--- src/rtl/dual_port_ram_pkg.sv ---
// Shared constants and helpers for the dual_port_ram block.
// Optional write-first bypass is enabled by defining DUAL_PORT_RAM_BYPASS_EN.
package dual_port_ram_pkg;

    localparam int DATA_WIDTH_DEF = 4;
    localparam int ADDR_WIDTH_DEF = 4;

    function automatic int depth(input int addr_width);
        return 1 << addr_width;
    endfunction

endpackage

--- src/rtl/dual_port_ram_rd_port.sv ---
// One read port: registered output that holds while not enabled, with a
// bypass mux that selects same-cycle write data when the top flags a hit.
module dual_port_ram_rd_port
    import dual_port_ram_pkg::*;
#(
    parameter int DATA_WIDTH = DATA_WIDTH_DEF
) (
    input  logic                  clk_i,
    input  logic                  reset_i,
    input  logic                  re_i,
    input  logic [DATA_WIDTH-1:0] mem_data_i,
    input  logic                  bypass_hit_i,
    input  logic [DATA_WIDTH-1:0] bypass_data_i,
    output logic [DATA_WIDTH-1:0] dout_o
);

    logic [DATA_WIDTH-1:0] dout_q;
    logic [DATA_WIDTH-1:0] dout_d;

    always_comb begin
        dout_d = dout_q;
        if (re_i) begin
            dout_d = bypass_hit_i ? bypass_data_i : mem_data_i;
        end
    end

    always_ff @(posedge clk_i) begin
        if (reset_i) begin
            dout_q <= '0;
        end else begin
            dout_q <= dout_d;
        end
    end

    assign dout_o = dout_q;

endmodule

--- src/rtl/dual_port_ram.sv ---
// True dual-port RAM, single clock, port 1 wins same-address write collisions.
// Define DUAL_PORT_RAM_BYPASS_EN for write-first reads; default is read-first.
module dual_port_ram
    import dual_port_ram_pkg::*;
#(
    parameter int DATA_WIDTH = DATA_WIDTH_DEF,
    parameter int ADDR_WIDTH = ADDR_WIDTH_DEF
) (
    input  logic                  clk,
    input  logic                  reset,
    input  logic                  we1,
    input  logic                  re1,
    input  logic [ADDR_WIDTH-1:0] addr1,
    input  logic [DATA_WIDTH-1:0] din1,
    output logic [DATA_WIDTH-1:0] dout1,
    input  logic                  we2,
    input  logic                  re2,
    input  logic [ADDR_WIDTH-1:0] addr2,
    input  logic [DATA_WIDTH-1:0] din2,
    output logic [DATA_WIDTH-1:0] dout2
);

    localparam int DEPTH = depth(ADDR_WIDTH);

    logic [DATA_WIDTH-1:0] mem_q [DEPTH];

    logic                  same_addr;
    logic                  we2_eff;
    logic                  byp1_hit;
    logic                  byp2_hit;
    logic [DATA_WIDTH-1:0] byp1_data;
    logic [DATA_WIDTH-1:0] byp2_data;

    assign same_addr = (addr1 == addr2);
    // Port 2's write is dropped when port 1 writes the same word.
    assign we2_eff   = we2 && !(we1 && same_addr);

    always_ff @(posedge clk) begin
        if (reset) begin
            for (int i = 0; i < DEPTH; i++) begin
                mem_q[i] <= '0;
            end
        end else begin
            if (we1) begin
                mem_q[addr1] <= din1;
            end
            if (we2_eff) begin
                mem_q[addr2] <= din2;
            end
        end
    end

`ifdef DUAL_PORT_RAM_BYPASS_EN
    // Port 1 data takes precedence, matching what the array stores.
    assign byp1_hit  = we1 || (we2 && same_addr);
    assign byp1_data = we1 ? din1 : din2;
    assign byp2_hit  = we2 || (we1 && same_addr);
    assign byp2_data = (we1 && same_addr) ? din1 : din2;
`else
    assign byp1_hit  = 1'b0;
    assign byp1_data = '0;
    assign byp2_hit  = 1'b0;
    assign byp2_data = '0;
`endif

    dual_port_ram_rd_port #(
        .DATA_WIDTH(DATA_WIDTH)
    ) u_rd_port1 (
        .clk_i        (clk),
        .reset_i      (reset),
        .re_i         (re1),
        .mem_data_i   (mem_q[addr1]),
        .bypass_hit_i (byp1_hit),
        .bypass_data_i(byp1_data),
        .dout_o       (dout1)
    );

    dual_port_ram_rd_port #(
        .DATA_WIDTH(DATA_WIDTH)
    ) u_rd_port2 (
        .clk_i        (clk),
        .reset_i      (reset),
        .re_i         (re2),
        .mem_data_i   (mem_q[addr2]),
        .bypass_hit_i (byp2_hit),
        .bypass_data_i(byp2_data),
        .dout_o       (dout2)
    );

endmodule

--- config.mk ---
export PLATFORM = asap7
export DESIGN_NAME = dual_port_ram
export DESIGN_NICKNAME = d
export VERILOG_FILES = /design/src/rtl/dual_port_ram_pkg.sv /design/src/rtl/dual_port_ram_rd_port.sv /design/src/rtl/dual_port_ram.sv
export SDC_FILE = /design/constraint.sdc
export NUM_CORES = 1
export LEC_CHECK = 0
export BUFFER_PORTS_ARGS = -buffer_cell BUFx2_ASAP7_75t_R
export CORE_MARGIN = 1.5
export CORE_UTILIZATION = 35
export CORNER = WC
export DETAILED_ROUTE_END_ITERATION = 12
export PLACE_DENSITY_LB_ADDON = 0.15
export SYNTH_ARGS = -nofsm -noshare
export SYNTH_HDL_FRONTEND = slang
export SYNTH_HIERARCHICAL = 1
export SYNTH_MINIMUM_KEEP_SIZE = 0
export SYNTH_SLANG_ARGS = --single-unit
--- constraint.sdc ---
# times in ps, capacitances in fF
create_clock -name clk -period 1005 [get_ports clk]
set_clock_uncertainty 5 [all_clocks]
set_input_delay 100.5 -clock clk [delete_from_list [all_inputs] [get_ports clk]]
set_output_delay 100.5 -clock clk [all_outputs]
set_load 5 [all_outputs]
==> results of run 1 <==
## layout make-up
class                   instances  area, um2
fillers                      1129        142
multi-input cells             417       50.2
flip-flops and latches         72       21.0
inverters                      84       3.69
well taps                     110       3.21
repair buffers                 37       2.73
clock buffers                  15       1.75
tie cells                      10      0.437
clock inverters                 1     0.0729
## metrics by stage
| step | instance area [um2] | worst slack, ps | cells | utilization (%) |
|---|---|---|---|---|
| floorplan | 81.4 | 530 | 656 | - |
| global placement | 81.3 | 359 | 730 | 36.1 |
| detailed placement | 81.3 | 359 | 730 | 36.1 |
| CTS | 83.1 | 456 | 746 | 36.9 |
| global route | 83.1 | 432 | 746 | 36.9 |
| finish | 83.1 | 448 | 746 | 36.9 |
## worst max-delay path, delay by kind of cell
kind | cells | cell delay [ps]
and+or+nand+nor | 1 | 30
AOI/OAI and AO/OA | 5 | 242
buffers and inverters | 3 | 246
## cell usage after synthesis, types with 8 or more instances
master / number / area [um2]
OA211x2: 72 / 8.40
DFFHQNx1: 72 / 21.0
AOI221x1: 12 / 2.45
AND5x1: 8 / 0.933
NAND2x1: 70 / 6.12
AO211x2: 16 / 3.73
AO21x1: 16 / 1.40
NOR2x1: 11 / 0.962
INVx1: 83 / 3.63
AND3x1: 76 / 6.65
OA33x2: 8 / 1.17
AND2x2: 15 / 1.31
AO221x2: 48 / 7.70
AND4x1: 18 / 1.84
OR3x1: 8 / 0.700
BUFx2: 52 / 3.79
AOI211x1: 24 / 4.20
BUFx3: 12 / 1.05
BUFx6f: 8 / 1.17
## registers in the layout (all words and copies together) (netlist names)
| name | flops |
|---|---|
| mem_q | 64 |
| u_rd_port1/dout_o | 4 |
| u_rd_port2/dout_o | 4 |
## power breakdown
group          leakage (nW)  switching [W]  internal (W)
combinational           705      0.0000197     0.0000126
sequential              186     0.00000158     0.0000695
clock                  31.5      0.0000238     0.0000249
## worst max path at each step
stage	start	to	slack [ps]	cells past startpoint
2_1_floorplan	addr1[1]	u_rd_port1/dout_o[1]	530	10
4_1_cts	addr2[0]	u_rd_port2/dout_o[2]	456	9
6_report	addr2[0]	u_rd_port2/dout_o[2]	448	9
3_3_place_gp	addr2[0]	u_rd_port2/dout_o[2]	359	9
5_1_grt	reset	mem_q[3][1]	432	5
3_5_place_dp	reset	mem_q[2][3]	359	6
## cells by family after synthesis
group,count (synthesis)
flops,72
buf+inv,157
compound gates,196
other cells,1
xor+xnor,3
simple gates,218
## routing by layer
metal	up-vias	GRT usage (%)	wire, um
M1	2346	-	-
M6	0	0	0
M2	3523	19.4	914
M4	52	1.75	189
M3	420	14.8	993
M5	0	2.07	63
M7	-	0	0
==> results.tsv, run 1 <==
stage	metric	value	unit
run_status	status	finished clean	
final_layout	mostFrequentLayoutCell	INVx1	
clock_tree	cts_setup_buffers	0	
sta	max_slew.worst_pin.slew	284	ps
worst_setup_path	r2r_slack	613	ps
place	port_buffers	29	
pwr	p_total	0.000153	W
detailed_routing	drt-total-wl	2.16	mm
final_layout	syn2layout_area_growth	2.50	%
worst_setup_path	worstPathArrival	635	ps
synthesis	syn_inst	647	
worst_setup_path	path_max_fanout	44	
sta	fmax	1.80	GHz
sta	final.setup.tns	0	ps
synthesis	synth_comb_area_leader	compound AO/OA/AOI/OAI gates	
detailed_routing	post-route-drc-count	0	
clock_tree	cts_resized	0	
worst_setup_path	critPathSlowestCell	BUFx2	
worst_setup_path	r2r_start	mem_q[7][1]	
detailed_routing	firstDrtPassIters	4	
synthesis	yosysUniqueCellTypes	27	
clock_tree	insertion_delay	96	ps
worst_setup_path	path_class	input pin to flip-flop	
synthesis	syn_avg_cell_area	0.125	um2
floorplan	initial_core_util	36.0	%
floorplan	die_w	18.2	um
floorplan	die_area	332	um2
final_layout	diodes	0	
hold_path	min_to	u_rd_port1/dout_o[3]	
pwr	p_leak	922	nW
flow_run	drv_cap	0	
synthesis	synth-adder-area-share	0	%
detailed_routing	routed_via_density	8.50	
hold_path	hold_depth	3	
clock_tree	clockRootBuffer	BUFx4	
final_layout	final_nets	653	
hold_path	hold_path_class	input pin to flip-flop	
pwr	powerDensity	1840	nW/um2
place	gp_congestion	0.593	
global_routing	grt_pass1_wl	3.17	mm
synthesis	yosys_warnings	34	
synthesis	synthXorXnorAreaFrac	0.594	%
clock_tree	postCtsHoldBufs	0	
synthesis	synthSimpleGateAreaFrac	25.5	%
worst_setup_path	worst_path_most_repeated_cell	OA211x2	
floorplan	num_io_pins	30	
global_routing	grt_pass1_vias	5502	
worst_setup_path	cp-start-kind	input pin	
floorplan	core_area	225	um2
worst_setup_path	crit_chain	BUFx3, BUFx2, NAND2x1, OA211x2, OA33x2, OA211x2, INVx1, OA211x2, AOI211x1	
synthesis	synthFlopType	DFFHQNx1	
worst_setup_path	worstSetupEndpointType	flip-flop	
clock_tree	cts_tree	built	
detailed_routing	drt-initial-drc-count	277	
final_layout	final_layout_size_suffix_gt1_share	35.5	%
sta	holdWs	51.9	ps
global_routing	grt_max_degree	45	
synthesis	synth_area	81.1	um2
hold_path	hp-start	re1	
clock_tree	htreeDepth	3	
floorplan	rows	55	
clock_tree	cts.sinks	72	
synthesis	synth_compound_area_share	35.8	%
place	hpwl	1.51	mm
sta	finalCritPeriodShare	55.4	%
clock_tree	clockBufferDepth	2	
worst_setup_path	timing.rr.end	u_rd_port2/dout_o[1]	
floorplan	die_y	18.2	um
sta	relSlewSlack	11.2	%
sta	slew_viol_final	0	
synthesis	ys_seq_area_share	25.9	%
worst_setup_path	slowest_delay	164	ps
worst_setup_path	worstPathRequired	1083	ps
sta	finalHoldViolations	0	
worst_setup_path	r2r_cells	7	
detailed_routing	antenna_left	0	
synthesis	synth_seq_cells	72	
pwr	irDropWorstVdd	0.560	mV
detailed_routing	vias	6341	
global_routing	grt_overflow_total	0	
final_layout	final_cell_mix	INVx1, AND3x1, OA211x2, DFFHQNx1, NAND2x1	
sta	timing.final.crit_period	557	ps
synthesis	synthArstFlopShare	0	%
detailed_routing	wl_per_cell	2.90	um
sta	rsz0062_at_grt	no	
clock_tree	clk_pin_slew_worst_paths	37	ps
sta	setup_viol	0	
clock_tree	numCtsBuffers	9	
global_routing	grt_use_total	7.78	%
Power figures use the tool's default switching activity.
==> run 2, diff against run 1 <==
- clock period: 1005 -> 510 ps (I/O delays scaled with it)
==> results.tsv, run 2 (same netlist as run 1, synthesis figures left out) <==
stage	metric	value	unit	change
worst_setup_path	worstPathArrival	479	ps	-156 ps
final_layout	multi_input_area	50.2	um2	unchanged
floorplan	die_area	332	um2	unchanged
place	dpl.cell_count	742		+1.6%
pwr	powerDensity	3890	nW/um2	+110%
sta	finalCritPeriodShare	78.5	%	
sta	fmax	2.50	GHz	
floorplan	die_w	18.2	um	unchanged
floorplan	num_io_pins	30		unchanged
run_status	status	finished clean		
final_layout	final_layout_size_suffix_gt1_share	36.8	%	+1.3 points
detailed_routing	post-route-drc-count	0		unchanged
detailed_routing	firstDrtPassIters	4		unchanged
clock_tree	clockBufferDepth	2		unchanged
sta	final.setup.tns	0	ps	unchanged
pwr	irDropWorstVdd	2.05	mV	+270%
pwr	p_total	0.000332	W	+120%
hold_path	hold_path_class	input pin to flip-flop		
worst_setup_path	path_max_fanout	3		-93%
sta	rsz0062_at_grt	no		
global_routing	grt_overflow_total	0		unchanged
detailed_routing	routed_via_density	8.38		-1.4%
sta	finalHoldViolations	0		unchanged
sta	max_slew.worst_pin.slew	232	ps	-52.1 ps
clock_tree	cts_setup_buffers	0		unchanged
sta	setup_viol	0		unchanged
final_layout	regArea	21.0	um2	unchanged
clock_tree	cts_tree	built		
final_layout	diodes	0		unchanged
place	port_buffers	29		unchanged
final_layout	syn2layout_area_growth	5.31	%	
detailed_routing	drt-total-wl	2.26	mm	+4.5%
sta	slew_viol_final	0		unchanged
global_routing	grt_max_degree	49		+8.9%
clock_tree	clk_pin_slew_worst_paths	38	ps	about the same
detailed_routing	vias	6360		+0.30%
worst_setup_path	path_class	flip-flop to flip-flop		
pwr	p_leak	978	nW	+6.0%
clock_tree	cts.sinks	72		unchanged
detailed_routing	wl_per_cell	2.97	um	+2.7%
final_layout	largest-register	mem_q		
sta	timing.final.crit_period	400	ps	
clock_tree	htreeDepth	3		unchanged
detailed_routing	antenna_left	0		unchanged
final_layout	mostFrequentLayoutCell	INVx1		
flow_run	drv_cap	0		unchanged
final_layout	fin_cells	759		+1.7%
sta	relSlewSlack	27.4	%	+16 points
detailed_routing	drt-initial-drc-count	297		+7.2%
clock_tree	insertion_delay	95	ps	about the same
final_layout	final_cell_mix	INVx1, AND3x1, OA211x2, DFFHQNx1, NAND2x1		
global_routing	grt_pass1_wl	3.30	mm	+4.4%
final_layout	final_nets	666		+2.0%
worst_setup_path	cp-start-kind	flip-flop		
floorplan	die_y	18.2	um	unchanged
place	hpwl	1.61	mm	+7.2%
floorplan	initial_core_util	36.0	%	unchanged
floorplan	core_area	225	um2	unchanged
worst_setup_path	worstSetupEndpointType	flip-flop		
worst_setup_path	worstPathRequired	589	ps	-494 ps
final_layout	n_fill_cell	1092		-3.3%
place	gp_congestion	0.587		-1.1%
final_layout	largest_reg_flops	64		unchanged
global_routing	grt_use_total	8.16	%	+0.38 points
floorplan	rows	55		unchanged
clock_tree	numCtsBuffers	9		unchanged
global_routing	grt_pass1_vias	5636		+2.4%
clock_tree	clockRootBuffer	BUFx4		
-- run 2: through the flow --
step | hold WS (ps) | util [%] | setup slack, ps | cell area (um2)
2_1_floorplan | 39.8 | - | 84.4 | 81.4
3_3_place_gp | 79.6 | 36.7 | 59.9 | 82.7
3_5_place_dp | 81.8 | 36.7 | 59.5 | 82.7
4_1_cts | 2.74 | 37.8 | 109 | 85.3
5_1_grt | 1.25 | 37.9 | 100 | 85.4
6_report | 7.20 | 37.9 | 110 | 85.4
-- run 2: critical path, cell delays in order, from the launching register on --
cell and delay (ps):
DFFHQNx1 109, NAND2x1 21, OA211x2 57, OA33x2 63
OA211x2 60, INVx1 17, OA211x2 39, AOI211x1 16
-- run 2: path summary, 6_finish.rpt --
check                  startpoint              endpoint  slack, ps  depth (start not counted)
max                   mem_q[6][1]  u_rd_port1/dout_o[1]        110                          7
min                           re2  u_rd_port2/dout_o[3]          7                          3
max reg2reg           mem_q[6][1]  u_rd_port1/dout_o[1]        110                          7
min reg2reg  u_rd_port2/dout_o[1]  u_rd_port2/dout_o[1]         82                          1
-- run 2: power breakdown --
part	internal, W	switching (W)	leakage (nW)	total (W)
Combinational	0.0000260	0.0000396	742	0.0000663
Clock	0.0000768	0.0000487	49.4	0.000126
Sequential	0.000137	0.00000325	186	0.000140
Total	0.000240	0.0000915	978	0.000332
-- run 2: timing repair --
item	4_1_cts	5_1_grt
endpoints found under the hold margin	0	1
hold buffers	0	1
resized for setup	0	0
-- run 2: layout make-up --
type                            instances  share of cell area (%)
Multi-Input combinational cell        417                    58.8
Sequential cell                        72                    24.6
Timing Repair Buffer                   50                    5.01
Inverter                               84                    4.32
Tap cell                              110                    3.76
Clock buffer                           15                    2.90
Tie cell                               10                   0.512
Clock inverter                          1                  0.0854
-- run 2: per-layer routing --
layer,global-route usage (%),wire (um),vias up
M7,0,0,-
M6,0,0,0
M5,1.41,29,0
M4,1.78,190,22
M3,16.0,1060,381
M2,20.4,979,3585
M1,-,-,2372
==> run 3, diff against run 2 <==
- clock period: 510 -> 400 ps (I/O delays scaled with it)
==> results.tsv, run 3 (same netlist as run 1, synthesis figures left out) <==
stage	metric	value	unit	change
sta	holdWs	15.9	ps	+8.75 ps
sta	setup_viol	0		unchanged
worst_setup_path	worstPathArrival	468	ps	-11 ps
worst_setup_path	path_max_fanout	3		unchanged
final_layout	fin_cells	782		+3.0%
detailed_routing	m3_length	1.06	mm	-0.28%
clock_tree	cts_setup_buffers	0		unchanged
pwr	p_leak	1030	nW	+5.0%
flow_run	drv_cap	0		unchanged
final_layout	largest-register	mem_q		
worst_setup_path	worst_path_most_repeated_cell	OA211x2		
worst_setup_path	path_class	flip-flop to flip-flop		
floorplan	num_io_pins	30		unchanged
place	hpwl	1.67	mm	+3.2%
worst_setup_path	cp-start-kind	flip-flop		
clock_tree	cts_resized	0		unchanged
global_routing	grt_pass1_vias	5578		-1.0%
detailed_routing	antenna_left	0		unchanged
final_layout	syn2layout_area_growth	7.84	%	
sta	finalHoldViolations	0		unchanged
place	gp_congestion	0.598		+2.0%
sta	relSlewSlack	33.4	%	+6.0 points
final_layout	final_layout_size_suffix_gt1_share	39.0	%	+2.2 points
hold_path	hold_depth	4		+1
place	port_buffers	29		unchanged
final_layout	largest_reg_flops	64		unchanged
detailed_routing	wl_per_cell	2.89	um	-2.8%
final_layout	mostFrequentLayoutCell	INVx1		
floorplan	core_area	225	um2	unchanged
global_routing	grt_use_total	8.13	%	-0.029 points
floorplan	die_w	18.2	um	unchanged
detailed_routing	drt-total-wl	2.26	mm	+0.13%
worst_setup_path	crit_chain	NAND2x1, OA211x2, OA33x2, OA211x2, INVx1, OA211x2, AOI211x1		
worst_setup_path	path_buf_inv	1		unchanged
clock_tree	cts_tree	built		
floorplan	initial_core_util	36.0	%	unchanged
clock_tree	htreeDepth	3		unchanged
worst_setup_path	r2r_cells	7		unchanged
clock_tree	numCtsBuffers	9		unchanged
clock_tree	clk_pin_slew_worst_paths	37	ps	-2 ps
clock_tree	insertion_delay	95	ps	about the same
place	dpl_worst_slack	-8.61	ps	-68.1 ps
worst_setup_path	worstSetupEndpointType	flip-flop		
global_routing	grt_max_degree	37		-24%
global_routing	grt_overflow_total	0		unchanged
worst_setup_path	worstPathRequired	480	ps	-109 ps
worst_setup_path	critPathSlowestCell	DFFHQNx1		
sta	max_slew.worst_pin.slew	213	ps	-19.1 ps
detailed_routing	vias	6530		+2.7%
final_layout	final_cell_mix	INVx1, AND3x1, OA211x2, DFFHQNx1, NAND2x1		
place	dpl.cell_count	766		+3.2%
detailed_routing	firstDrtPassIters	4		unchanged
detailed_routing	drt-initial-drc-count	295		-0.67%
sta	finalCritPeriodShare	97.0	%	+18 points
global_routing	grt_pass1_wl	3.29	mm	-0.30%
worst_setup_path	slowest_delay	107	ps	about the same
worst_setup_path	critPathTopFamily	compound AO/OA/AOI/OAI gates		
place	place_area	85.4	um2	+3.2%
sta	fmax	2.58	GHz	+3.2%
clock_tree	clockRootBuffer	BUFx4		
clock_tree	clockBufferDepth	2		unchanged
final_layout	final_nets	691		+3.8%
pwr	irDropWorstVdd	1.96	mV	-4.2%
detailed_routing	post-route-drc-count	0		unchanged
sta	timing.final.crit_period	388	ps	-12.6 ps
pwr	powerDensity	4530	nW/um2	+16%
detailed_routing	routed_via_density	8.35		-0.35%
detailed_routing	wl_m4	187	um	-1.6%
clock_tree	cts.sinks	72		unchanged
run_status	status	finished clean		
worst_setup_path	crit_cells	7		unchanged
floorplan	die_area	332	um2	unchanged
sta	slew_viol_final	0		unchanged
floorplan	rows	55		unchanged
sta	finalWorstSetupSlack	12.2	ps	-97.4 ps
final_layout	diodes	0		unchanged
sta	rsz0062_at_grt	no		
floorplan	die_y	18.2	um	unchanged
hold_path	hold_path_class	input pin to flip-flop		
detailed_routing	m2_length	987	um	+0.82%
final_layout	fin_area	87.4	um2	+2.4%
==> run 3: changes by cell type in the layout (fill, tap and decap cells not counted) <==
cell    previous run  this run
BUFx2             38        46
BUFx4f             0         2
INVx3              1         2
BUFx6f             6        19
BUFx3              4        10
BUFx10             3         1
BUFx24             2         1
INVx2              1         0
BUFx5              3         0
==> run 3: layer usage <==
layer,GRT usage (%),up-vias,share of wire (%)
M1,-,2420,-
M2,20.7,3664,44
M3,15.7,421,47
M4,1.69,25,8.3
M5,1.42,0,1.3
M6,0,0,0
M7,0,-,0
==> run 3: through the flow <==
| stage | power (W) | setup TNS [ps] | utilization, % |
|---|---|---|---|
| finish | 0.000396 | 0 | 38.8 |
| global route | 0.000405 | 0 | 38.8 |
| CTS | 0.000396 | 0 | 38.8 |
| detailed placement | 0.000273 | -40.6 | 37.9 |
| global placement | 0.000273 | -50.9 | 37.9 |
| floorplan | 0.000258 | 0 | - |
==> run 3: report_power, final <==
group / switching, W / internal (W) / leakage, nW
Sequential: 0.00000422 / 0.000175 / 186
Clock: 0.0000608 / 0.0000673 / 33.8
Combinational: 0.0000509 / 0.0000368 / 807
Total: 0.000116 / 0.000279 / 1030
==> run 3: tightest hold or removal path, delay by kind of cell <==
| family | cells | cell delay [ps] |
|---|---|---|
| AO/OA/AOI/OAI | 2 | 52 |
| buffers and inverters | 2 | 48 |
==> run 3: path summary, 6_finish.rpt <==
| kind | start | endpoint | slack [ps] |
|---|---|---|---|
| worst max-delay path | mem_q[6][2] | u_rd_port1/dout_o[2] | 12 |
| worst min-delay path | re2 | u_rd_port2/dout_o[0] | 16 |
| worst max register to register | mem_q[6][2] | u_rd_port1/dout_o[2] | 12 |
| worst min register to register | u_rd_port2/dout_o[1] | u_rd_port2/dout_o[1] | 80 |
==> run 3: cell type report <==
type / count / area (um2)
tap: 110 / 3.21
sequential: 72 / 21.0
clock inverter: 1 / 0.0729
multi-input combinational: 417 / 50.2
timing repair buffer: 75 / 7.00
fill: 1112 / 138
tie: 10 / 0.437
clock buffer: 13 / 1.79
inverter: 84 / 3.70
==> run 3: what timing repair did <==
| action | CTS | global route |
|---|---|---|
| setup endpoints to repair | 0 | 0 |
| endpoints found under the hold margin | 8 | 0 |
| hold buffers | 2 | 0 |
